$ cat src/rtl/flash_playback_sequencer_pkg.sv
// Shared types and constants for the flash playback sequencer: FSM encoding,
// audio/flash data widths and the default last word address of the sample flash.
package flash_playback_sequencer_pkg;

    localparam int          SAMPLE_W         = 16;
    localparam int          FLASH_DW         = 32;
    localparam int unsigned DEFAULT_END_ADDR = 32'h0007_FFFF;

    typedef enum logic [2:0] {
        ST_IDLE      = 3'd0,
        ST_REQ       = 3'd1,
        ST_WAIT_DATA = 3'd2,
        ST_HALF0     = 3'd3,
        ST_HALF1     = 3'd4,
        ST_ADVANCE   = 3'd5
    } state_e;

    // Picks one 16-bit half of a flash word; upper=1 selects bits [31:16].
    function automatic logic [SAMPLE_W-1:0] select_half(input logic [FLASH_DW-1:0] word,
                                                        input logic                upper);
        return upper ? word[FLASH_DW-1:SAMPLE_W] : word[SAMPLE_W-1:0];
    endfunction

endpackage

$ cat src/rtl/flash_playback_sequencer_if.sv
// Avalon-MM read-only link between the playback sequencer (master) and the flash controller (slave).
interface flash_playback_sequencer_if #(
    parameter int ADDR_W = 24
);
    import flash_playback_sequencer_pkg::*;

    logic                read;
    logic [ADDR_W-1:0]   address;
    logic                waitrequest;
    logic [FLASH_DW-1:0] readdata;
    logic                readdatavalid;

    modport master (
        output read,
        output address,
        input  waitrequest,
        input  readdata,
        input  readdatavalid
    );

    modport slave (
        input  read,
        input  address,
        output waitrequest,
        output readdata,
        output readdatavalid
    );

endinterface

$ cat src/rtl/flash_playback_sequencer_addr_counter.sv
// Playback word address: up/down counter wrapping between 0 and END_ADDR, with a
// synchronous clear that overrides stepping.
module flash_playback_sequencer_addr_counter #(
    parameter int                ADDR_W   = 24,
    parameter logic [ADDR_W-1:0] END_ADDR = '1
) (
    input  logic              clk,
    input  logic              rst_n,
    input  logic              clr_i,
    input  logic              step_i,
    input  logic              dir_bwd_i,
    output logic [ADDR_W-1:0] adr_o
);

    logic [ADDR_W-1:0] adr_q, adr_d;

    always_comb begin
        // NOTE: the hold value is assigned first so every path drives adr_d; without it this would infer a latch.
        adr_d = adr_q;
        if (clr_i) begin
            adr_d = '0;
        end else if (step_i) begin
            if (dir_bwd_i) begin
                adr_d = (adr_q == '0) ? END_ADDR : adr_q - ADDR_W'(1);
            end else begin
                adr_d = (adr_q == END_ADDR) ? '0 : adr_q + ADDR_W'(1);
            end
        end
    end

    // NOTE: registers are updated with non-blocking assignments so all flops sample pre-edge values.
    always_ff @(posedge clk or negedge rst_n) begin
        if (!rst_n) begin
            adr_q <= '0;
        end else begin
            adr_q <= adr_d;
        end
    end

    assign adr_o = adr_q;

endmodule

$ cat src/rtl/flash_playback_sequencer.sv
// Flash playback sequencer: fetches 32-bit words from sample flash over Avalon-MM and plays
// each out as two 16-bit audio samples, forward or backward, one per sample strobe.
module flash_playback_sequencer
    import flash_playback_sequencer_pkg::*;
#(
    parameter int                ADDR_W   = 24,
    parameter logic [ADDR_W-1:0] END_ADDR = ADDR_W'(DEFAULT_END_ADDR),
    parameter int                UCNT_W   = 8
) (
    input  logic                       clk,
    input  logic                       rst_n,
    input  logic                       bF,
    input  logic                       fF,
    input  logic                       pause,
    input  logic                       rst,
    input  logic                       sample_strobe,
    flash_playback_sequencer_if.master flash,
    output logic [ADDR_W-1:0]          adr,
    output logic [SAMPLE_W-1:0]        audio_sample,
    output logic                       sample_valid,
    output logic [UCNT_W-1:0]          underrun_cnt
);

    state_e              state_q, state_d;
    logic [FLASH_DW-1:0] word_q, word_d;
    logic [SAMPLE_W-1:0] sample_q, sample_d;
    logic [UCNT_W-1:0]   ucnt_q, ucnt_d;
    logic                dir_bwd_q, dir_bwd_d;
    logic                drop_q, drop_d;
    logic                valid_q, valid_d;
    logic                adr_clr, adr_step, missed, read_req;
    logic                dir_bwd_live;

    // Both flags set plays forward.
    assign dir_bwd_live = bF & ~fF;

    flash_playback_sequencer_addr_counter #(
        .ADDR_W   (ADDR_W),
        .END_ADDR (END_ADDR)
    ) u_addr_counter (
        .clk       (clk),
        .rst_n     (rst_n),
        .clr_i     (adr_clr),
        .step_i    (adr_step),
        .dir_bwd_i (dir_bwd_live),
        .adr_o     (adr)
    );

    always_comb begin
        state_d   = state_q;
        word_d    = word_q;
        dir_bwd_d = dir_bwd_q;
        drop_d    = drop_q;
        sample_d  = sample_q;
        valid_d   = 1'b0;
        ucnt_d    = ucnt_q;
        adr_clr   = 1'b0;
        adr_step  = 1'b0;
        missed    = 1'b0;
        read_req  = 1'b0;

        unique case (state_q)
            ST_IDLE: begin
                if (rst) begin
                    adr_clr = 1'b1;
                end else if (!pause) begin
                    missed  = sample_strobe;
                    state_d = ST_REQ;
                end
            end
            // An accepted read always runs to readdatavalid; a restart seen meanwhile only marks it for discard.
            ST_REQ: begin
                read_req = 1'b1;
                missed   = sample_strobe & ~rst;
                if (rst) drop_d = 1'b1;
                if (!flash.waitrequest) state_d = ST_WAIT_DATA;
            end
            ST_WAIT_DATA: begin
                missed = sample_strobe & ~rst;
                if (rst) drop_d = 1'b1;
                if (flash.readdatavalid) begin
                    drop_d = 1'b0;
                    if (rst || drop_q) begin
                        adr_clr = 1'b1;
                        state_d = ST_IDLE;
                    end else begin
                        word_d    = flash.readdata;
                        dir_bwd_d = dir_bwd_live;
                        state_d   = ST_HALF0;
                    end
                end
            end
            ST_HALF0, ST_HALF1: begin
                if (rst) begin
                    adr_clr = 1'b1;
                    state_d = ST_IDLE;
                end else if (sample_strobe) begin
                    sample_d = select_half(word_q, (state_q == ST_HALF0) ? dir_bwd_q : ~dir_bwd_q);
                    valid_d  = 1'b1;
                    state_d  = (state_q == ST_HALF0) ? ST_HALF1 : ST_ADVANCE;
                end
            end
            ST_ADVANCE: begin
                missed = sample_strobe & ~rst;
                if (rst) begin
                    adr_clr = 1'b1;
                    state_d = ST_IDLE;
                end else begin
                    adr_step = 1'b1;
                    state_d  = pause ? ST_IDLE : ST_REQ;
                end
            end
            default: state_d = ST_IDLE;
        endcase

        if (missed && (ucnt_q != '1)) ucnt_d = ucnt_q + UCNT_W'(1);
    end

    always_ff @(posedge clk or negedge rst_n) begin
        if (!rst_n) begin
            state_q   <= ST_IDLE;
            // NOTE: the word holder is a single register, not a RAM, so it is reset with the rest of the state.
            word_q    <= '0;
            dir_bwd_q <= 1'b0;
            drop_q    <= 1'b0;
            sample_q  <= '0;
            valid_q   <= 1'b0;
            ucnt_q    <= '0;
        end else begin
            state_q   <= state_d;
            word_q    <= word_d;
            dir_bwd_q <= dir_bwd_d;
            drop_q    <= drop_d;
            sample_q  <= sample_d;
            valid_q   <= valid_d;
            ucnt_q    <= ucnt_d;
        end
    end

    assign flash.read    = read_req;
    assign flash.address = adr;
    assign audio_sample  = sample_q;
    assign sample_valid  = valid_q;
    assign underrun_cnt  = ucnt_q;

endmodule

$ cat src/flat_wrapper.sv
// flat-port wrapper written by rule: the top's interface ports become plain ports
module flash_playback_sequencer_flat import flash_playback_sequencer_pkg::*;
#(
    parameter int                ADDR_W   = 24,
    parameter logic [ADDR_W-1:0] END_ADDR = ADDR_W'(DEFAULT_END_ADDR),
    parameter int                UCNT_W   = 8
)
  (clk, rst_n, bF, fF, pause, rst, sample_strobe, adr, audio_sample, sample_valid, underrun_cnt, flash_read, flash_address, flash_waitrequest, flash_readdata, flash_readdatavalid);
  flash_playback_sequencer_if #(.ADDR_W(ADDR_W)) flash_i ();
  input  logic clk;
  input  logic rst_n;
  input  logic bF;
  input  logic fF;
  input  logic pause;
  input  logic rst;
  input  logic sample_strobe;
  output logic [ADDR_W-1:0] adr;
  output logic [SAMPLE_W-1:0] audio_sample;
  output logic sample_valid;
  output logic [UCNT_W-1:0] underrun_cnt;
  output wire logic [$bits(flash_i.read)-1:0] flash_read;
  output wire logic [$bits(flash_i.address)-1:0] flash_address;
  input wire logic [$bits(flash_i.waitrequest)-1:0] flash_waitrequest;
  input wire logic [$bits(flash_i.readdata)-1:0] flash_readdata;
  input wire logic [$bits(flash_i.readdatavalid)-1:0] flash_readdatavalid;
  assign flash_read = flash_i.read;
  assign flash_address = flash_i.address;
  assign flash_i.waitrequest = flash_waitrequest;
  assign flash_i.readdata = flash_readdata;
  assign flash_i.readdatavalid = flash_readdatavalid;
  flash_playback_sequencer #(.ADDR_W(ADDR_W), .END_ADDR(END_ADDR), .UCNT_W(UCNT_W)) u_core (.clk(clk), .rst_n(rst_n), .bF(bF), .fF(fF), .pause(pause), .rst(rst), .sample_strobe(sample_strobe), .flash(flash_i), .adr(adr), .audio_sample(audio_sample), .sample_valid(sample_valid), .underrun_cnt(underrun_cnt));
endmodule
$ cat config.mk
export PLATFORM = ihp-sg13g2
export DESIGN_NAME = flash_playback_sequencer_flat
export DESIGN_NICKNAME = d
export VERILOG_FILES = /design/src/rtl/flash_playback_sequencer_pkg.sv /design/src/rtl/flash_playback_sequencer_if.sv /design/src/rtl/flash_playback_sequencer_addr_counter.sv /design/src/rtl/flash_playback_sequencer.sv /design/src/flat_wrapper.sv
export SDC_FILE = /design/constraint.sdc
export NUM_CORES = 1
export LEC_CHECK = 0
export BUFFER_PORTS_ARGS = -buffer_cell sg13g2_buf_2
export CORE_AREA = 18 18 221 164
export CTS_BUF_LIST = sg13g2_buf_4
export CTS_CLUSTER_DIAMETER = 30
export DETAILED_ROUTE_END_ITERATION = 6
export DIE_AREA = 0 0 239 182
export PLACE_DENSITY_LB_ADDON = 0.08
export SLEW_MARGIN = 5
export SYNTH_ARGS = -nofsm -noshare
export SYNTH_HDL_FRONTEND = slang
export SYNTH_SLANG_ARGS = --single-unit
$ cat constraint.sdc
create_clock -name clk -period 3.4 [get_ports clk]
set_input_delay 0.34 -clock clk [delete_from_list [all_inputs] [get_ports clk]]
set_output_delay 0.34 -clock clk [all_outputs]
set_load 0.005 [all_outputs]
Yosys cells after proc, flatten, opt, wreduce, memory -nomap -nowiden
Index checks and enable logic that the tools add are counted.
W data, S select, Z words.
{ "totals": {"ff_bits": 86, "mem_bits_ro": 0, "output_inout_bits": 74, "latchBits": 0, "word_cells": 75, "input_bits": 41, "mem_bits_rw": 0, "mem_count": 0} }
{ "classes": {"shift": 0, "reduce_logical": 12, "n_bitwise": 6, "eq_ne": 12, "order_cmp": 0, "mul": 0, "n_addsub": 3, "n_mux": 34, "n_div": 0} }
{ "op_table": {"columns": ["cell", "count"], "rows": [
  ["$mux W24", 5],
  ["$add A24 B1 Y24 const B", 1],
  ["$eq A24 B19 Y1 const B", 1],
  ["$logic_not A24 Y1", 1],
  ["$sub A24 B1 Y24 const B", 1],
  ["$mux W3", 7],
  ["$mux W1", 16],
  ["$mux W16", 1],
  ["$pmux W3 S5", 1],
  ["$add A8 B1 Y8 const B", 1],
  ["$ne A2 B2 Y1 const B", 4],
  ["$ne A8 B8 Y1 const B", 1],
  ["$eq A3 B2 Y1 const B", 2],
  ["$eq A3 B3 Y1 const B", 2],
  ["$pmux W1 S2", 3],
  ["$reduce_and A3 Y1", 2],
  ["$reduce_and A5 Y1", 1],
  ["$not A1 Y1", 4],
  ["$reduce_bool A2 Y1", 2],
  ["$reduce_or A4 Y1", 1],
  ["$eq A3 B1 Y1 const B", 1],
  ["$logic_not A3 Y1", 1],
  ["$ne A3 B3 Y1 const B", 1],
  ["$reduce_or A3 Y1", 1],
  ["5 further kinds", 6]
]} }

Longest topological paths before layout
Gate-level depths: netlist of run 1.
{ "depth": {"depth_word": 5, "depth_mapped": 8, "mapped_depth_nobuf": 5} }

By module
From an unflattened synthesis of run 1, not the netlist that was laid out.
{ "hier_totals": {"hier_cells": 461, "hier_area_um2": 8560.1} }
{ "modules_own_cells": {"columns": ["module", "seq_area_each_um2", "n_inst", "area_each_um2", "cells_per_inst"], "rows": [
  ["flash_playback_sequencer", 3037.3, 1, 5332.4, 244],
  ["flash_playback_sequencer_addr_counter", 1175.7, 1, 3227.6, 217]
]} }

Least setup slack after synthesis of run 1
Ideal clock, no wire load.
{ "synth_timing": {"kind": "register to register", "startpoint": "reg u_core.u_addr_counter.adr_q[0] (netlist: u_core.u_addr_counter.adr_o[0])", "endpoint": "reg u_core.u_addr_counter.adr_q[23] (netlist: u_core.u_addr_counter.adr_o[23])", "required_time_ps": 3274, "path_buffers": 3, "period_less_slack_ps": 1293, "setup_ps": 126, "path_slack_ps": 2107, "arrival_ps": 1167, "path_stages_with_launch": 9, "path_cell_list": "dfrbpq_1 buf_8 nand3_1 buf_2 nor4_2 buf_8 nand4_1 xnor2_1 nor3_2"} }
{ "synth_via": {"elab_chain_len": 5, "elab_cells_between_ends": 9, "classes_between": "2 x add/sub; 1 x eq/ne; 5 x mux; 1 x reduce/logical"} }
{ "synth_lines": {"columns": ["element", "line", "source"], "rows": [
  ["start, declared", "flash_playback_sequencer_addr_counter.sv:15", "logic [ADDR_W-1:0] adr_q, adr_d;"],
  ["start signal, assigned", "flash_playback_sequencer_addr_counter.sv:36", "adr_q <= adr_d;"],
  ["$add A24 B1 Y24, or another cell as far along", "flash_playback_sequencer_addr_counter.sv:26", "adr_d = (adr_q == END_ADDR) ? '0 : adr_q + ADDR_W'(1);"],
  ["$mux W24, on equally long branches", "flash_playback_sequencer_addr_counter.sv:26, flash_playback_sequencer_addr_counter.sv:24", null],
  ["$mux W24 (*)", "flash_playback_sequencer_addr_counter.sv:23", "if (dir_bwd_i) begin"],
  ["$mux W24 (*)", "flash_playback_sequencer_addr_counter.sv:22", "end else if (step_i) begin"],
  ["$mux W24 (*)", "flash_playback_sequencer_addr_counter.sv:20", "if (clr_i) begin"]
]} }
Every way passes the cells marked *; elsewhere a longest branch is shown, timed or not. The select of a mux whose other input is x is not followed.
A chain may end at the register's enable or synchronous reset.

Worst setup path in the final report of run 1
{ "layout_timing": {"startpoint": "reg u_core.u_addr_counter.adr_q[2] (netlist: u_core.u_addr_counter.adr_o[2])", "endpoint": "reg u_core.u_addr_counter.adr_q[16] (netlist: u_core.u_addr_counter.adr_o[16])"} }
Same word-level chain as after synthesis.

==> results of run 1 <==
[power by group through the flow]
stage / Combinational [mW] / Sequential, mW / Clock [mW]
global route: 0.914 / 2.03 / 0.497
CTS: 0.840 / 2.01 / 0.455
detailed placement: 0.835 / 2.03 / 0
global placement: 0.839 / 2.02 / 0
finish: 0.827 / 2.00 / 0.437
floorplan: 0.572 / 1.97 / 0
[per-layer routing]
layer	vias to the layer above	share of wire (%)	GRT usage (%)	routed length (um)
Metal1	1960	-	-	-
Metal2	1676	53	14.1	10100
Metal3	34	47	10.1	8970
Metal4	2	0.53	0	101
Metal5	-	0.036	0	7
[critical path, delay by kind of cell, from the launching register on]
| family | cells | cell delay [ns] |
|---|---|---|
| compound gates | 1 | 0.11 |
| buf+inv | 1 | 0.25 |
| flops | 1 | 0.25 |
| mux | 1 | 0.17 |
| simple gates | 3 | 0.83 |
[registers in the layout, summed over array words and instances (netlist names)]
name                         count
u_core.audio_sample             16
u_core.underrun_cnt              8
u_core.word_q                   32
u_core.u_addr_counter.adr_o     24
u_core.drop_q                    1
u_core.state_q                   3
u_core.dir_bwd_q                 1
u_core.sample_valid              1
[final cells by class]
class	count	area, um2	area share (%)
multi-input cells	306	3680	38.1
clock inverters	10	54.4	0.563
flip-flops and latches	86	4210	43.6
repair buffers	158	1360	14.0
clock buffers	17	247	2.55
inverters	21	114	1.18
[synth_stat cells (4+ instances only)]
master,number,share of area [%]
sg13g2_nand4_1,13,1.7
sg13g2_mux2_1,69,15
sg13g2_buf_2,11,1.2
sg13g2_inv_1,21,1.3
sg13g2_nor3_1,17,1.8
sg13g2_nor2b_1,5,0.53
sg13g2_dfrbpq_1,86,49
sg13g2_nand2b_1,10,1.1
sg13g2_buf_4,4,0.68
sg13g2_o21ai_1,22,2.3
sg13g2_a21oi_1,21,2.2
sg13g2_a22oi_1,16,2.0
sg13g2_and2_1,9,0.95
sg13g2_buf_8,4,1.1
sg13g2_nor4_1,9,1.1
sg13g2_nor2_1,24,2.0
sg13g2_nand2_1,13,1.1
sg13g2_buf_1,43,3.6
sg13g2_a21o_1,8,1.2
sg13g2_nand3_1,21,2.2
sg13g2_or3_1,12,1.8
sg13g2_xnor2_1,12,2.0
[cells by family after synthesis]
| kind of cell | share of synthesized area, % |
|---|---|
| simple gates | 17.5 |
| mux | 14.6 |
| xor+xnor | 2.37 |
| compound gates | 8.44 |
| buf+inv | 7.92 |
| flops | 49.2 |
[cell usage in the layout, fill, tap and decap left out, drive strengths merged]
cell type  count
or4            3
nand2         13
and3           3
dfrbpq        86
nor2          25
a21o           8
or2            3
mux2          69
xor2           2
nand3b         1
a221oi         3
or3           12
nand2b        10
inv           31
nor3          19
and4           3
buf          175
o21ai         22
nand3         21
a21oi         22
xnor2         12
nand4         13
a22oi         16
nor2b          5
nor4          12
and2           9
[through the flow]
stage / area, um2 / worst slack (ns)
3_3_place_gp: 9360 / 1.70
3_5_place_dp: 9360 / 1.64
5_1_grt: 9660 / 1.48
4_1_cts: 9660 / 1.62
2_1_floorplan: 8570 / 2.11
6_report: 9660 / 1.68
[worst paths after layout]
path	start	endpoint	slack, ns	cells after the start
hold reg to reg	u_core.underrun_cnt[2]	u_core.underrun_cnt[2]	0.30	1
min in group asynchronous	rst_n	u_core.drop_q	0.31	1
setup / recovery	u_core.u_addr_counter.adr_o[2]	u_core.u_addr_counter.adr_o[16]	1.68	6
max in group asynchronous	rst_n	u_core.audio_sample[11]	2.16	5
hold / removal	flash_readdata[4]	u_core.word_q[4]	0.23	2
setup reg to reg	u_core.u_addr_counter.adr_o[2]	u_core.u_addr_counter.adr_o[16]	1.68	6
==> report_table.html, run 1 <==
<table>
<tr><th>Metric</th><th>Value</th></tr>
<tr><th colspan="2">Power</th></tr>
<tr><td>Static Leak</td><td>1260 nW</td></tr>
<tr><td>Portion of total power attributed to the clock network</td><td>13.4%</td></tr>
<tr><td>Post-layout power</td><td>3.26 mW</td></tr>
<tr><td>Net Sw Power</td><td>759 uW</td></tr>
<tr><td>Worst-case vdd ir drop</td><td>0.00345 V</td></tr>
<tr><td>Comb power frac</td><td>25.4%</td></tr>
<tr><td>Share of power burned in registers</td><td>61.2%</td></tr>
<tr><td>PD cells</td><td>337 nW/um2</td></tr>
<tr><td>Sw frac</td><td>23.3%</td></tr>
<tr><td>Internal</td><td>2.50 mW</td></tr>
<tr><th colspan="2">Die</th></tr>
<tr><td>Total Die Area</td><td>43500 um2</td></tr>
<tr><td>Core area</td><td>29100 um2</td></tr>
<tr><td>Height of the die</td><td>182 um</td></tr>
<tr><td>Die width</td><td>239 um</td></tr>
<tr><td>Tap Cells</td><td>0</td></tr>
<tr><td>Num ports</td><td>115</td></tr>
<tr><td>Cell Rows</td><td>38</td></tr>
<tr><td>Initial standard-cell utilization of the core</td><td>29.4%</td></tr>
<tr><th colspan="2">CTS</th></tr>
<tr><td>Cell chosen for the clock root</td><td>sg13g2_buf_4</td></tr>
<tr><td>Hold-fix buffers at CTS</td><td>0</td></tr>
<tr><td>Bufs on Longest Clock Path</td><td>2</td></tr>
<tr><td>Clock insertion delay at the later pin of the skew report</td><td>0.30 ns</td></tr>
<tr><td>PostCTS Resize Cnt</td><td>0</td></tr>
<tr><td>Clock slew at reported path FFs</td><td>0.05 ns</td></tr>
<tr><td>H-tree levels</td><td>4</td></tr>
<tr><td>Total clock sinks</td><td>86</td></tr>
<tr><td>Number of clock buffers inserted by TritonCTS</td><td>17</td></tr>
<tr><td>Clock tree from TritonCTS</td><td>done</td></tr>
<tr><td>Post-CTS setup repair buffer count</td><td>0</td></tr>
<tr><th colspan="2">Worst setup path</th></tr>
<tr><td>Worst setup path category</td><td>reg2reg</td></tr>
<tr><td>Worst-path maximum fanout</td><td>8</td></tr>
<tr><td>Worst endpoint required time</td><td>3.58 ns</td></tr>
<tr><td>Slowest CP cell</td><td>sg13g2_nor4_2</td></tr>
<tr><td>Critical-path cell list</td><td>nand3_1, nor4_2, buf_1, a22oi_1, nor2_1, mux2_1</td></tr>
<tr><td>Arrival time reported for the critical path endpoint</td><td>1.90 ns</td></tr>
<tr><td>Crit-path max cell delay</td><td>0.42 ns</td></tr>
<tr><td>Startpoint Class</td><td>flop</td></tr>
<tr><td>Endpoint kind of the worst setup timing path</td><td>flop</td></tr>
<tr><th colspan="2">Timing</th></tr>
<tr><td>Fin Clk Skew</td><td>0.00871 ns</td></tr>
<tr><td>Pins over their fanout limit</td><td>1</td></tr>
<tr><td>Highest achievable clock rate</td><td>0.583 GHz</td></tr>
<tr><td>Hold Fails Final Rpt</td><td>0</td></tr>
<tr><td>Actual transition at the worst max-transition pin</td><td>0.560 ns</td></tr>
<tr><td>Max_slew headroom</td><td>77.7%</td></tr>
<tr><td>Unrepaired setup endpoints after global routing</td><td>no</td></tr>
<tr><td>Total Neg Setup Slack</td><td>0 ns</td></tr>
<tr><td>Minimum hold slack</td><td>0.230 ns</td></tr>
<tr><td>Crit share post-route</td><td>50.4%</td></tr>
<tr><td>Final-report setup violation count</td><td>0</td></tr>
<tr><td>Max-slew violation count</td><td>0</td></tr>
<tr><td>Minimum clock period after layout</td><td>1.72 ns</td></tr>
<tr><th colspan="2">Drt</th></tr>
<tr><td>Routed via count divided by cell count</td><td>6.14</td></tr>
<tr><td>Avg WL per Cell</td><td>32.1 um</td></tr>
<tr><td>Initial DRT Pass Iterations</td><td>4</td></tr>
<tr><td>DRC violation count after routing</td><td>0</td></tr>
<tr><td>Post-Route WL</td><td>19200 um</td></tr>
<tr><td>Remaining antenna violation count after routing</td><td>0</td></tr>
<tr><td>Total number of vias</td><td>3672</td></tr>
<tr><td>Iteration-0 DRC count of the detailed router</td><td>138</td></tr>
<tr><th colspan="2">Synth</th></tr>
<tr><td>Syn avg cell area</td><td>18.0 um2</td></tr>
<tr><td>Post-synth net total</td><td>516</td></tr>
<tr><td>Post-Syn Instances</td><td>475</td></tr>
<tr><td>Cell Area, Synth</td><td>8570 um2</td></tr>
<tr><td>Register area share after synthesis</td><td>49.2%</td></tr>
<tr><td>Commonest register cell after synthesis</td><td>sg13g2_dfrbpq_1</td></tr>
<tr><td>Netlist cell types</td><td>33</td></tr>
<tr><td>YS warnings</td><td>1</td></tr>
<tr><td>Post-synthesis register bit count</td><td>86</td></tr>
<tr><th colspan="2">Status</th></tr>
<tr><td>Violated checks</td><td>fanout limit</td></tr>
<tr><td>Run status</td><td>complete, but fails checks</td></tr>
<tr><th colspan="2">Global route</th></tr>
<tr><td>Number of global-route vias before repair</td><td>3995</td></tr>
<tr><td>Maximum number of pins on one net before global-route repair</td><td>17</td></tr>
<tr><td>Wire length of the first global-routing pass</td><td>29300 um</td></tr>
<tr><td>Overall Global Routing Usage</td><td>5.96%</td></tr>
<tr><td>Antenna violations before repair</td><td>0</td></tr>
<tr><td>Total gr overflow</td><td>0</td></tr>
<tr><th colspan="2">Placed design</th></tr>
<tr><td>Buffers on Ports</td><td>114</td></tr>
<tr><td>Detailed-placement wirelength estimate</td><td>15000 um</td></tr>
<tr><td>Final weighted congestion of routability-driven global placement</td><td>0.497</td></tr>
<tr><td>Post-Place Cells</td><td>571</td></tr>
<tr><th colspan="2">Final layout</th></tr>
<tr><td>Share of final-layout standard cells stronger than drive strength 1</td><td>23.2%</td></tr>
<tr><td>Number of non-filler instances in the completed layout</td><td>598</td></tr>
<tr><td>Final design utilization</td><td>33.2%</td></tr>
<tr><td>Diodes inserted</td><td>0</td></tr>
<tr><td>Post-synthesis to final-layout area growth</td><td>12.7%</td></tr>
<tr><td>Layout Nets</td><td>631</td></tr>
<tr><td>Number of fillers in the final layout</td><td>1893</td></tr>
<tr><th colspan="2">Hold path</th></tr>
<tr><td>Hold crit path type</td><td>in2reg</td></tr>
<tr><th colspan="2">Run</th></tr>
<tr><td>Reported max-cap violation count</td><td>0</td></tr>
</table>
No activity file was read; power rests on OpenSTA's default activity.
==> run 2: changes to the inputs <==
- ABC_AREA: default -> 1
- CORE_AREA: 18 18 221 164 -> 18 18 220 163
- DIE_AREA: 0 0 239 182 -> 0 0 238 181
- clock period: 3.4 -> 1.8 ns (I/O delays scaled with it)
==> run 2 against run 1 <==
The run still ends with fanout limit unresolved. Combinational power grew 130%. Sequential power up 89%. Wire length is 5.8% lower. Register-to-register slack got worse by 1.3 ns. Sequential share of layout area down 0.44 points. Fmax grew 19%. Critical path depth grew 2. Clock skew rose by 0.0010 ns. Flip-flop and latch count is the same. Clock power grew 92%. First-iteration DRC count decreased by 5.8%. Synthesized area decreased by 1.8%. Critical path type unchanged.
==> report_table.html, run 2 <==
<table>
<tr><th>Metric</th><th>Value</th></tr>
<tr><th colspan="2">Final layout</th></tr>
<tr><td>Register containing the most flip-flops in the final layout</td><td>u_core.word_q</td></tr>
<tr><td>Cell area after layout</td><td>9760 um2 (+1.0%)</td></tr>
<tr><td>Sequential cell area</td><td>4210 um2 (unchanged)</td></tr>
<tr><td>Number of non-filler instances in the completed layout</td><td>704 (+18%)</td></tr>
<tr><td>Leading cell type in the layout, fill and taps excluded</td><td>sg13g2_buf_2</td></tr>
<tr><td>Final design utilization</td><td>33.7% (+0.50 points)</td></tr>
<tr><td>Post-synthesis to final-layout area growth</td><td>15.9%</td></tr>
<tr><td>Max reg flops</td><td>32 (unchanged)</td></tr>
<tr><td>Most frequent cells in the layout</td><td>sg13g2_buf_2, sg13g2_dfrbpq_1, sg13g2_nor2_1</td></tr>
<tr><td>Layout Nets</td><td>737 (+17%)</td></tr>
<tr><td>Diodes inserted</td><td>0 (unchanged)</td></tr>
<tr><td>Number of fillers in the final layout</td><td>1960 (+3.5%)</td></tr>
<tr><td>Footprint of the multi-input gates</td><td>3490 um2 (-5.1%)</td></tr>
<tr><td>Share of final-layout standard cells stronger than drive strength 1</td><td>27.8% (+4.6 points)</td></tr>
<tr><th colspan="2">Timing</th></tr>
<tr><td>Pins over their fanout limit</td><td>1 (unchanged)</td></tr>
<tr><td>Highest achievable clock rate</td><td>0.693 GHz (+19%)</td></tr>
<tr><td>Final-report setup violation count</td><td>0 (unchanged)</td></tr>
<tr><td>Max-slew violation count</td><td>0 (unchanged)</td></tr>
<tr><td>Hold Fails Final Rpt</td><td>0 (unchanged)</td></tr>
<tr><td>Minimum clock period after layout</td><td>1.44 ns (-0.272 ns)</td></tr>
<tr><td>Fin Clk Skew</td><td>0.00972 ns (+0.00101 ns)</td></tr>
<tr><td>Unrepaired setup endpoints after global routing</td><td>no</td></tr>
<tr><td>Crit path setup slack, layout</td><td>0.357 ns (-1.33 ns)</td></tr>
<tr><td>Minimum hold slack</td><td>0.0580 ns (-0.172 ns)</td></tr>
<tr><td>Max_slew headroom</td><td>89.1% (+11 points)</td></tr>
<tr><td>Crit share post-route</td><td>80.1% (+30 points)</td></tr>
<tr><td>Actual transition at the worst max-transition pin</td><td>0.274 ns (-0.286 ns)</td></tr>
<tr><td>Total Neg Setup Slack</td><td>0 ns (unchanged)</td></tr>
<tr><th colspan="2">CTS</th></tr>
<tr><td>Cell chosen for the clock root</td><td>sg13g2_buf_4</td></tr>
<tr><td>Total clock sinks</td><td>86 (unchanged)</td></tr>
<tr><td>Clock slew at reported path FFs</td><td>0.06 ns (about the same)</td></tr>
<tr><td>PostCTS Resize Cnt</td><td>0 (unchanged)</td></tr>
<tr><td>Hold-fix buffers at CTS</td><td>0 (unchanged)</td></tr>
<tr><td>Clock insertion delay at the later pin of the skew report</td><td>0.29 ns (about the same)</td></tr>
<tr><td>Number of clock buffers inserted by TritonCTS</td><td>17 (unchanged)</td></tr>
<tr><td>H-tree levels</td><td>4 (unchanged)</td></tr>
<tr><td>Clock tree from TritonCTS</td><td>done</td></tr>
<tr><td>Post-CTS setup repair buffer count</td><td>0 (unchanged)</td></tr>
<tr><td>Bufs on Longest Clock Path</td><td>2 (unchanged)</td></tr>
<tr><th colspan="2">Drt</th></tr>
<tr><td>DRC violation count after routing</td><td>0 (unchanged)</td></tr>
<tr><td>Post-Route WL</td><td>18100 um (-5.8%)</td></tr>
<tr><td>Iteration-0 DRC count of the detailed router</td><td>130 (-5.8%)</td></tr>
<tr><td>Routed via count divided by cell count</td><td>5.47 (-11%)</td></tr>
<tr><td>Avg WL per Cell</td><td>25.7 um (-20%)</td></tr>
<tr><td>Total number of vias</td><td>3853 (+4.9%)</td></tr>
<tr><td>Remaining antenna violation count after routing</td><td>0 (unchanged)</td></tr>
<tr><td>Initial DRT Pass Iterations</td><td>4 (unchanged)</td></tr>
<tr><th colspan="2">Global route</th></tr>
<tr><td>Overall Global Routing Usage</td><td>5.63% (-0.33 points)</td></tr>
<tr><td>Antenna violations before repair</td><td>0 (unchanged)</td></tr>
<tr><td>Total gr overflow</td><td>0 (unchanged)</td></tr>
<tr><td>Wire length of the first global-routing pass</td><td>28300 um (-3.4%)</td></tr>
<tr><td>Maximum number of pins on one net before global-route repair</td><td>17 (unchanged)</td></tr>
<tr><td>Number of global-route vias before repair</td><td>4187 (+4.8%)</td></tr>
<tr><th colspan="2">Placed design</th></tr>
<tr><td>Buffers on Ports</td><td>114 (unchanged)</td></tr>
<tr><td>Cell area reported after detailed placement</td><td>9460 um2 (+1.0%)</td></tr>
<tr><td>Post-Place Worst Slack</td><td>0.370 ns (-1.27 ns)</td></tr>
<tr><td>Post-Place Cells</td><td>677 (+19%)</td></tr>
<tr><td>Detailed-placement wirelength estimate</td><td>14500 um (-3.3%)</td></tr>
<tr><td>Final weighted congestion of routability-driven global placement</td><td>0.506 (+1.7%)</td></tr>
<tr><th colspan="2">Synth</th></tr>
<tr><td>Area share of the leading cell type in the synthesized netlist</td><td>50.1% (+0.88 points)</td></tr>
<tr><td>Mux share of post-synthesis cell area</td><td>3.66% (-11 points)</td></tr>
<tr><td>YS warnings</td><td>1 (unchanged)</td></tr>
<tr><td>Post-synthesis share of cell area spent on xor and xnor gates</td><td>1.21% (-1.2 points)</td></tr>
<tr><td>Post-synth net total</td><td>602 (+17%)</td></tr>
<tr><td>Most used standard cells in the synthesized netlist</td><td>sg13g2_dfrbpq_1, sg13g2_nor2_1, sg13g2_a21oi_1</td></tr>
<tr><td>Syn avg cell area</td><td>15.0 um2 (-17%)</td></tr>
<tr><td>Leading cell type by number of instances after synthesis</td><td>sg13g2_dfrbpq_1</td></tr>
<tr><td>Complex-gate fraction of the synthesized area</td><td>10.6% (+2.2 points)</td></tr>
<tr><td>Area share of and/or/nand/nor cells after synthesis</td><td>25.9% (+8.5 points)</td></tr>
<tr><td>Post-synthesis register bit count</td><td>86 (unchanged)</td></tr>
<tr><td>Post-Syn Instances</td><td>561 (+18%)</td></tr>
<tr><td>Largest cells by area after synthesis</td><td>sg13g2_dfrbpq_1, sg13g2_a21oi_1, sg13g2_nor2_1, sg13g2_nand2_1, sg13g2_mux2_1</td></tr>
<tr><td>Cell Area, Synth</td><td>8420 um2 (-1.8%)</td></tr>
<tr><td>Netlist cell types</td><td>29 (-12%)</td></tr>
<tr><td>Commonest register cell after synthesis</td><td>sg13g2_dfrbpq_1</td></tr>
<tr><td>Largest family of logic cells by synthesized area</td><td>simple AND/OR/NAND/NOR gates</td></tr>
<tr><td>Dominant cell type by area after synthesis</td><td>sg13g2_dfrbpq_1</td></tr>
<tr><td>Register area share after synthesis</td><td>50.1% (+0.88 points)</td></tr>
<tr><th colspan="2">Die</th></tr>
<tr><td>Height of the die</td><td>181 um (-0.55%)</td></tr>
<tr><td>Total Die Area</td><td>43100 um2 (-0.97%)</td></tr>
<tr><td>Die width</td><td>238 um (-0.42%)</td></tr>
<tr><td>Num ports</td><td>115 (unchanged)</td></tr>
<tr><td>Cell Rows</td><td>38 (unchanged)</td></tr>
<tr><td>Core area</td><td>29000 um2 (-0.47%)</td></tr>
<tr><td>Initial standard-cell utilization of the core</td><td>29.1% (-0.38 points)</td></tr>
<tr><td>Tap Cells</td><td>0 (unchanged)</td></tr>
<tr><th colspan="2">Power</th></tr>
<tr><td>Worst-case vdd ir drop</td><td>0.00955 V (+180%)</td></tr>
<tr><td>PD cells</td><td>668 nW/um2 (+98%)</td></tr>
<tr><td>Comb power frac</td><td>28.9% (+3.5 points)</td></tr>
<tr><td>Sw frac</td><td>28.1% (+4.8 points)</td></tr>
<tr><td>Share of power burned in registers</td><td>58.2% (-3.0 points)</td></tr>
<tr><td>Internal</td><td>4.69 mW (+87%)</td></tr>
<tr><td>Post-layout power</td><td>6.52 mW (+100%)</td></tr>
<tr><td>Static Leak</td><td>1230 nW (-2.2%)</td></tr>
<tr><td>Portion of total power attributed to the clock network</td><td>12.9% (-0.5 points)</td></tr>
<tr><td>Net Sw Power</td><td>1.83 mW (+140%)</td></tr>
<tr><th colspan="2">Worst setup path</th></tr>
<tr><td>Worst-path maximum fanout</td><td>8 (unchanged)</td></tr>
<tr><td>Endpoint kind of the worst setup timing path</td><td>flop</td></tr>
<tr><td>Startpoint Class</td><td>flop</td></tr>
<tr><td>Most frequent CP cell</td><td>sg13g2_nor2_1</td></tr>
<tr><td>Worst endpoint required time</td><td>1.96 ns (-1.62 ns)</td></tr>
<tr><td>Crit-path max cell delay</td><td>0.25 ns (-0.17 ns)</td></tr>
<tr><td>CP delay by family, top</td><td>simple AND/OR/NAND/NOR gates</td></tr>
<tr><td>Critical-path cell list</td><td>nand3_1, o21ai_1, nand2_1, nor2_1, buf_2, buf_1, nor2_1, a21oi_1</td></tr>
<tr><td>Arrival time reported for the critical path endpoint</td><td>1.61 ns (-0.29 ns)</td></tr>
<tr><td>Slowest CP cell</td><td>sg13g2_dfrbpq_1</td></tr>
<tr><td>Worst setup path category</td><td>reg2reg</td></tr>
<tr><td>Buffer and inverter count on the worst path</td><td>2 (+1)</td></tr>
<tr><th colspan="2">Status</th></tr>
<tr><td>Violated checks</td><td>fanout limit</td></tr>
<tr><td>Run status</td><td>complete, but fails checks</td></tr>
<tr><th colspan="2">Hold path</th></tr>
<tr><td>Hold crit path type</td><td>in2reg</td></tr>
<tr><th colspan="2">Run</th></tr>
<tr><td>Reported max-cap violation count</td><td>0 (unchanged)</td></tr>
</table>
==> run 2: cell types whose count changed in the layout (fill, tap and decap cells not counted), moves of 11 or more <==
cell,previous run,this run
sg13g2_or3_1,12,0
sg13g2_mux2_1,69,17
sg13g2_nand2_2,0,24
sg13g2_a21oi_1,21,67
sg13g2_nor2_1,24,74
sg13g2_inv_1,31,64
sg13g2_nor2_2,1,12
sg13g2_nand4_1,13,0
sg13g2_a22oi_1,16,2
sg13g2_nand2_1,13,56
==> run 2: power by group through the flow <==
stage	Clock [mW]	Combinational [mW]	Sequential [mW]
global placement	0	1.93	3.83
floorplan	0	1.24	3.76
CTS	0.877	1.93	3.81
finish	0.838	1.89	3.79
global route	0.959	2.16	3.86
detailed placement	0	1.92	3.85
==> run 2: layout make-up <==
cell class,instances,area share [%]
timing repair buffer,160,14.3
sequential,86,43.2
multi-input combinational,369,35.8
clock buffer,17,2.53
inverter,62,3.68
clock inverter,10,0.558
==> run 2: final timing paths <==
| check | from | to | slack [ns] | depth (start not counted) |
|---|---|---|---|---|
| setup / recovery | u_core.state_q[1] | u_core.audio_sample[4] | 0.36 | 8 |
| hold / removal | flash_readdata[0] | u_core.word_q[0] | 0.06 | 3 |
| setup reg to reg | u_core.state_q[1] | u_core.audio_sample[4] | 0.36 | 8 |
| hold reg to reg | u_core.word_q[3] | u_core.word_q[3] | 0.29 | 2 |
| max in group asynchronous | rst_n | u_core.u_addr_counter.adr_o[6] | 1.07 | 3 |
| min in group asynchronous | rst_n | u_core.word_q[20] | 0.28 | 2 |
==> run 2: tightest hold or removal path, cell delays in order <==
cell	delay (ns)
sg13g2_buf_2	0.06
sg13g2_nor2_1	0.06
sg13g2_a21oi_1	0.03
==> run 2: logic make-up after synthesis <==
| group | Yosys count |
|---|---|
| and+or+nand+nor | 248 |
| buffers and inverters | 106 |
| AOI/OAI and AO/OA | 97 |
| DFF | 86 |
| muxes | 17 |
| xor gates and xnor gates | 7 |
==> run 2: layer usage <==
metal / vias up / wire length [um] / GRT usage (%)
Metal5: - / 0 / 0
Metal1: 2126 / - / -
Metal3: 32 / 8500 / 9.91
Metal2: 1695 / 9450 / 12.9
Metal4: 0 / 151 / 0
==> run 3: changes to the inputs <==
- ABC_AREA: 1 -> 0
- CORE_AREA: 18 18 220 163 -> 18 18 221 164
- DIE_AREA: 0 0 238 181 -> 0 0 239 182
- clock period: 1.8 -> 1.3 ns (I/O delays scaled with it)
==> run 3 against run 2 <==
The run still ends with fanout limit unresolved. Sequential power increased by 37%. Combinational power is 35% higher. First-iteration DRC count is 21% higher. Cell count decreased by 0.85%. Clock skew fell by 0.0024 ns. Total power is 36% higher. Sequential share of layout area down 4.8 points. Non-clock buffer count is 98 higher.
==> report_table.html, run 3 (synthesis gave the netlist of run 1 again) <==
<table>
<tr><th>Metric</th><th>Value</th></tr>
<tr><th colspan="2">Timing</th></tr>
<tr><td>Minimum hold slack</td><td>0.0479 ns (-0.0101 ns)</td></tr>
<tr><td>Pins over their fanout limit</td><td>1 (unchanged)</td></tr>
<tr><td>Crit share post-route</td><td>99.3% (+19 points)</td></tr>
<tr><td>Unrepaired setup endpoints after global routing</td><td>yes</td></tr>
<tr><td>Actual transition at the worst max-transition pin</td><td>0.400 ns (+0.126 ns)</td></tr>
<tr><td>Highest achievable clock rate</td><td>0.775 GHz (+12%)</td></tr>
<tr><td>Final-report setup violation count</td><td>0 (unchanged)</td></tr>
<tr><td>Total Neg Setup Slack</td><td>0 ns (unchanged)</td></tr>
<tr><td>Minimum clock period after layout</td><td>1.29 ns (-0.152 ns)</td></tr>
<tr><td>Max_slew headroom</td><td>84.0% (-5.0 points)</td></tr>
<tr><td>Hold Fails Final Rpt</td><td>0 (unchanged)</td></tr>
<tr><td>Fin Clk Skew</td><td>0.00727 ns (-0.00245 ns)</td></tr>
<tr><td>Crit path setup slack, layout</td><td>0.00975 ns (-0.348 ns)</td></tr>
<tr><td>Max-slew violation count</td><td>0 (unchanged)</td></tr>
<tr><th colspan="2">Final layout</th></tr>
<tr><td>Layout Nets</td><td>731 (-0.81%)</td></tr>
<tr><td>Max reg flops</td><td>32 (unchanged)</td></tr>
<tr><td>Leading cell type in the layout, fill and taps excluded</td><td>sg13g2_buf_2</td></tr>
<tr><td>Number of fillers in the final layout</td><td>1868 (-4.7%)</td></tr>
<tr><td>Diodes inserted</td><td>0 (unchanged)</td></tr>
<tr><td>Most frequent cells in the layout</td><td>sg13g2_buf_2, sg13g2_dfrbpq_1, sg13g2_buf_1</td></tr>
<tr><td>Post-synthesis to final-layout area growth</td><td>28.3%</td></tr>
<tr><td>Register containing the most flip-flops in the final layout</td><td>u_core.word_q</td></tr>
<tr><td>Share of final-layout standard cells stronger than drive strength 1</td><td>27.7% (-0.19 points)</td></tr>
<tr><th colspan="2">Hold path</th></tr>
<tr><td>Launch point of the worst hold path</td><td>sample_strobe</td></tr>
<tr><td>Hold crit path type</td><td>in2reg</td></tr>
<tr><th colspan="2">Drt</th></tr>
<tr><td>Initial DRT Pass Iterations</td><td>4 (unchanged)</td></tr>
<tr><td>Routed via count divided by cell count</td><td>5.89 (+7.6%)</td></tr>
<tr><td>Avg WL per Cell</td><td>28.8 um (+12%)</td></tr>
<tr><td>Iteration-0 DRC count of the detailed router</td><td>157 (+21%)</td></tr>
<tr><td>Total number of vias</td><td>4109 (+6.6%)</td></tr>
<tr><td>Post-Route WL</td><td>20100 um (+11%)</td></tr>
<tr><td>Remaining antenna violation count after routing</td><td>0 (unchanged)</td></tr>
<tr><td>DRC violation count after routing</td><td>0 (unchanged)</td></tr>
<tr><th colspan="2">Die</th></tr>
<tr><td>Cell Rows</td><td>38 (unchanged)</td></tr>
<tr><td>Core area</td><td>29100 um2 (+0.48%)</td></tr>
<tr><td>Tap Cells</td><td>0 (unchanged)</td></tr>
<tr><td>Num ports</td><td>115 (unchanged)</td></tr>
<tr><td>Total Die Area</td><td>43500 um2 (+0.97%)</td></tr>
<tr><td>Die width</td><td>239 um (+0.42%)</td></tr>
<tr><td>Initial standard-cell utilization of the core</td><td>29.4% (+0.38 points)</td></tr>
<tr><td>Height of the die</td><td>182 um (+0.55%)</td></tr>
<tr><th colspan="2">CTS</th></tr>
<tr><td>H-tree levels</td><td>4 (unchanged)</td></tr>
<tr><td>Clock tree from TritonCTS</td><td>done</td></tr>
<tr><td>Clock slew at reported path FFs</td><td>0.05 ns (about the same)</td></tr>
<tr><td>Bufs on Longest Clock Path</td><td>2 (unchanged)</td></tr>
<tr><td>Clock insertion delay at the later pin of the skew report</td><td>0.30 ns (about the same)</td></tr>
<tr><td>Total clock sinks</td><td>86 (unchanged)</td></tr>
<tr><td>Cell chosen for the clock root</td><td>sg13g2_buf_4</td></tr>
<tr><td>Number of clock buffers inserted by TritonCTS</td><td>17 (unchanged)</td></tr>
<tr><th colspan="2">Worst setup path</th></tr>
<tr><td>Launch point of the critical path</td><td>u_core.u_addr_counter.adr_o[3]</td></tr>
<tr><td>Startpoint Class</td><td>flop</td></tr>
<tr><td>Critical-path cell list</td><td>buf_2, nand3_1, nor4_2, buf_2, buf_1, a22oi_1, mux2_1, a21o_1</td></tr>
<tr><td>Buffer and inverter count on the worst path</td><td>3 (+1)</td></tr>
<tr><td>Most frequent CP cell</td><td>sg13g2_buf_2</td></tr>
<tr><td>Launch point of the worst reg-to-reg path</td><td>u_core.u_addr_counter.adr_o[3]</td></tr>
<tr><td>Arrival time reported for the critical path endpoint</td><td>1.48 ns (-0.13 ns)</td></tr>
<tr><td>Worst-path maximum fanout</td><td>6 (-2)</td></tr>
<tr><td>Slowest CP cell</td><td>sg13g2_nor4_2</td></tr>
<tr><td>Endpoint kind of the worst setup timing path</td><td>flop</td></tr>
<tr><td>CP delay by family, top</td><td>buffers and inverters</td></tr>
<tr><td>Crit-path max cell delay</td><td>0.23 ns (-0.02 ns)</td></tr>
<tr><td>Worst endpoint required time</td><td>1.49 ns (-0.47 ns)</td></tr>
<tr><td>Worst setup path category</td><td>reg2reg</td></tr>
<tr><th colspan="2">Global route</th></tr>
<tr><td>Overall Global Routing Usage</td><td>6.10% (+0.47 points)</td></tr>
<tr><td>Total gr overflow</td><td>0 (unchanged)</td></tr>
<tr><td>Antenna violations before repair</td><td>0 (unchanged)</td></tr>
<tr><td>Wire length of the first global-routing pass</td><td>30300 um (+7.3%)</td></tr>
<tr><td>Number of global-route vias before repair</td><td>4338 (+3.6%)</td></tr>
<tr><td>Maximum number of pins on one net before global-route repair</td><td>17 (unchanged)</td></tr>
<tr><th colspan="2">Placed design</th></tr>
<tr><td>Buffers on Ports</td><td>114 (unchanged)</td></tr>
<tr><td>Post-Place Worst Slack</td><td>0.0246 ns (-0.345 ns)</td></tr>
<tr><td>Detailed-placement wirelength estimate</td><td>15600 um (+7.5%)</td></tr>
<tr><td>Final weighted congestion of routability-driven global placement</td><td>0.499 (-1.4%)</td></tr>
<tr><th colspan="2">Status</th></tr>
<tr><td>Violated checks</td><td>fanout limit</td></tr>
<tr><td>Run status</td><td>complete, but fails checks</td></tr>
<tr><th colspan="2">Power</th></tr>
<tr><td>Post-layout power</td><td>8.88 mW (+36%)</td></tr>
<tr><td>Worst-case vdd ir drop</td><td>0.0180 V (+88%)</td></tr>
<tr><td>PD cells</td><td>808 nW/um2 (+21%)</td></tr>
<tr><td>Static Leak</td><td>1190 nW (-3.2%)</td></tr>
<tr><th colspan="2">Run</th></tr>
<tr><td>Reported max-cap violation count</td><td>0 (unchanged)</td></tr>
</table>
## run 3: cell types whose count changed in the layout (fill, tap and decap cells not counted), sizes merged, moves of 12 or more
cell	before	now
buf	177	243
nand4	0	13
a21oi	68	22
a22oi	2	16
nand2	80	13
dlygate4sd3	0	32
inv	72	31
or3	0	12
mux2	17	69
nor2	86	25
## run 3: power breakdown
group	internal [mW]	switching, mW	total (mW)
sequential	4.84	0.346	5.19
combinational	1.50	1.05	2.55
clock	0.501	0.646	1.15
total	6.84	2.04	8.88
## run 3: through the flow
stage	std cells	instance area (um2)	util [%]
3_3_place_gp	625	9940	34.1
3_5_place_dp	625	9940	34.1
4_1_cts	667	10500	36.0
2_1_floorplan	475	8570	-
5_1_grt	698	11000	37.8
6_report	698	11000	37.8
## run 3: path summary, 6_finish.rpt
path / to / slack [ns] / cells after the start
min in group asynchronous: u_core.underrun_cnt[3] / 0.19 / 2
hold / removal: u_core.state_q[2] / 0.05 / 3
max in group asynchronous: u_core.u_addr_counter.adr_o[9] / 0.76 / 3
setup / recovery: u_core.u_addr_counter.adr_o[17] / 0.01 / 8
setup reg to reg: u_core.u_addr_counter.adr_o[17] / 0.01 / 8
hold reg to reg: u_core.dir_bwd_q / 0.30 / 2
## run 3: what timing repair did
item | 4_1_cts | 5_1_grt
resized for setup | 0 | 33
setup buffers | 0 | 14
hold endpoints to repair | 15 | 17
hold buffers | 15 | 17
endpoints found under the setup margin | 0 | 68
## run 3: worst register-to-register path: stages, from the launching register on
cell             delay [ns]
sg13g2_dfrbpq_1        0.19
sg13g2_buf_2           0.08
sg13g2_nand3_1         0.11
sg13g2_nor4_2          0.23
sg13g2_buf_2           0.18
sg13g2_buf_1           0.09
sg13g2_a22oi_1         0.08
sg13g2_mux2_1          0.14
sg13g2_a21o_1          0.10
## run 3: per-layer routing
| layer | track usage (%) | wire, um |
|---|---|---|
| Metal5 | 0 | 0 |
| Metal2 | 13.9 | 10400 |
| Metal4 | 0 | 142 |
| Metal3 | 10.8 | 9570 |
## run 3: cell type report
| type | count | area [um2] | area share, % |
|---|---|---|---|
| clock buffers | 17 | 247 | 2.24 |
| clock inverters | 10 | 54.4 | 0.495 |
| flip-flops and latches | 86 | 4220 | 38.4 |
| repair buffers | 258 | 2610 | 23.8 |
| inverters | 21 | 114 | 1.04 |
| multi-input cells | 306 | 3740 | 34.1 |
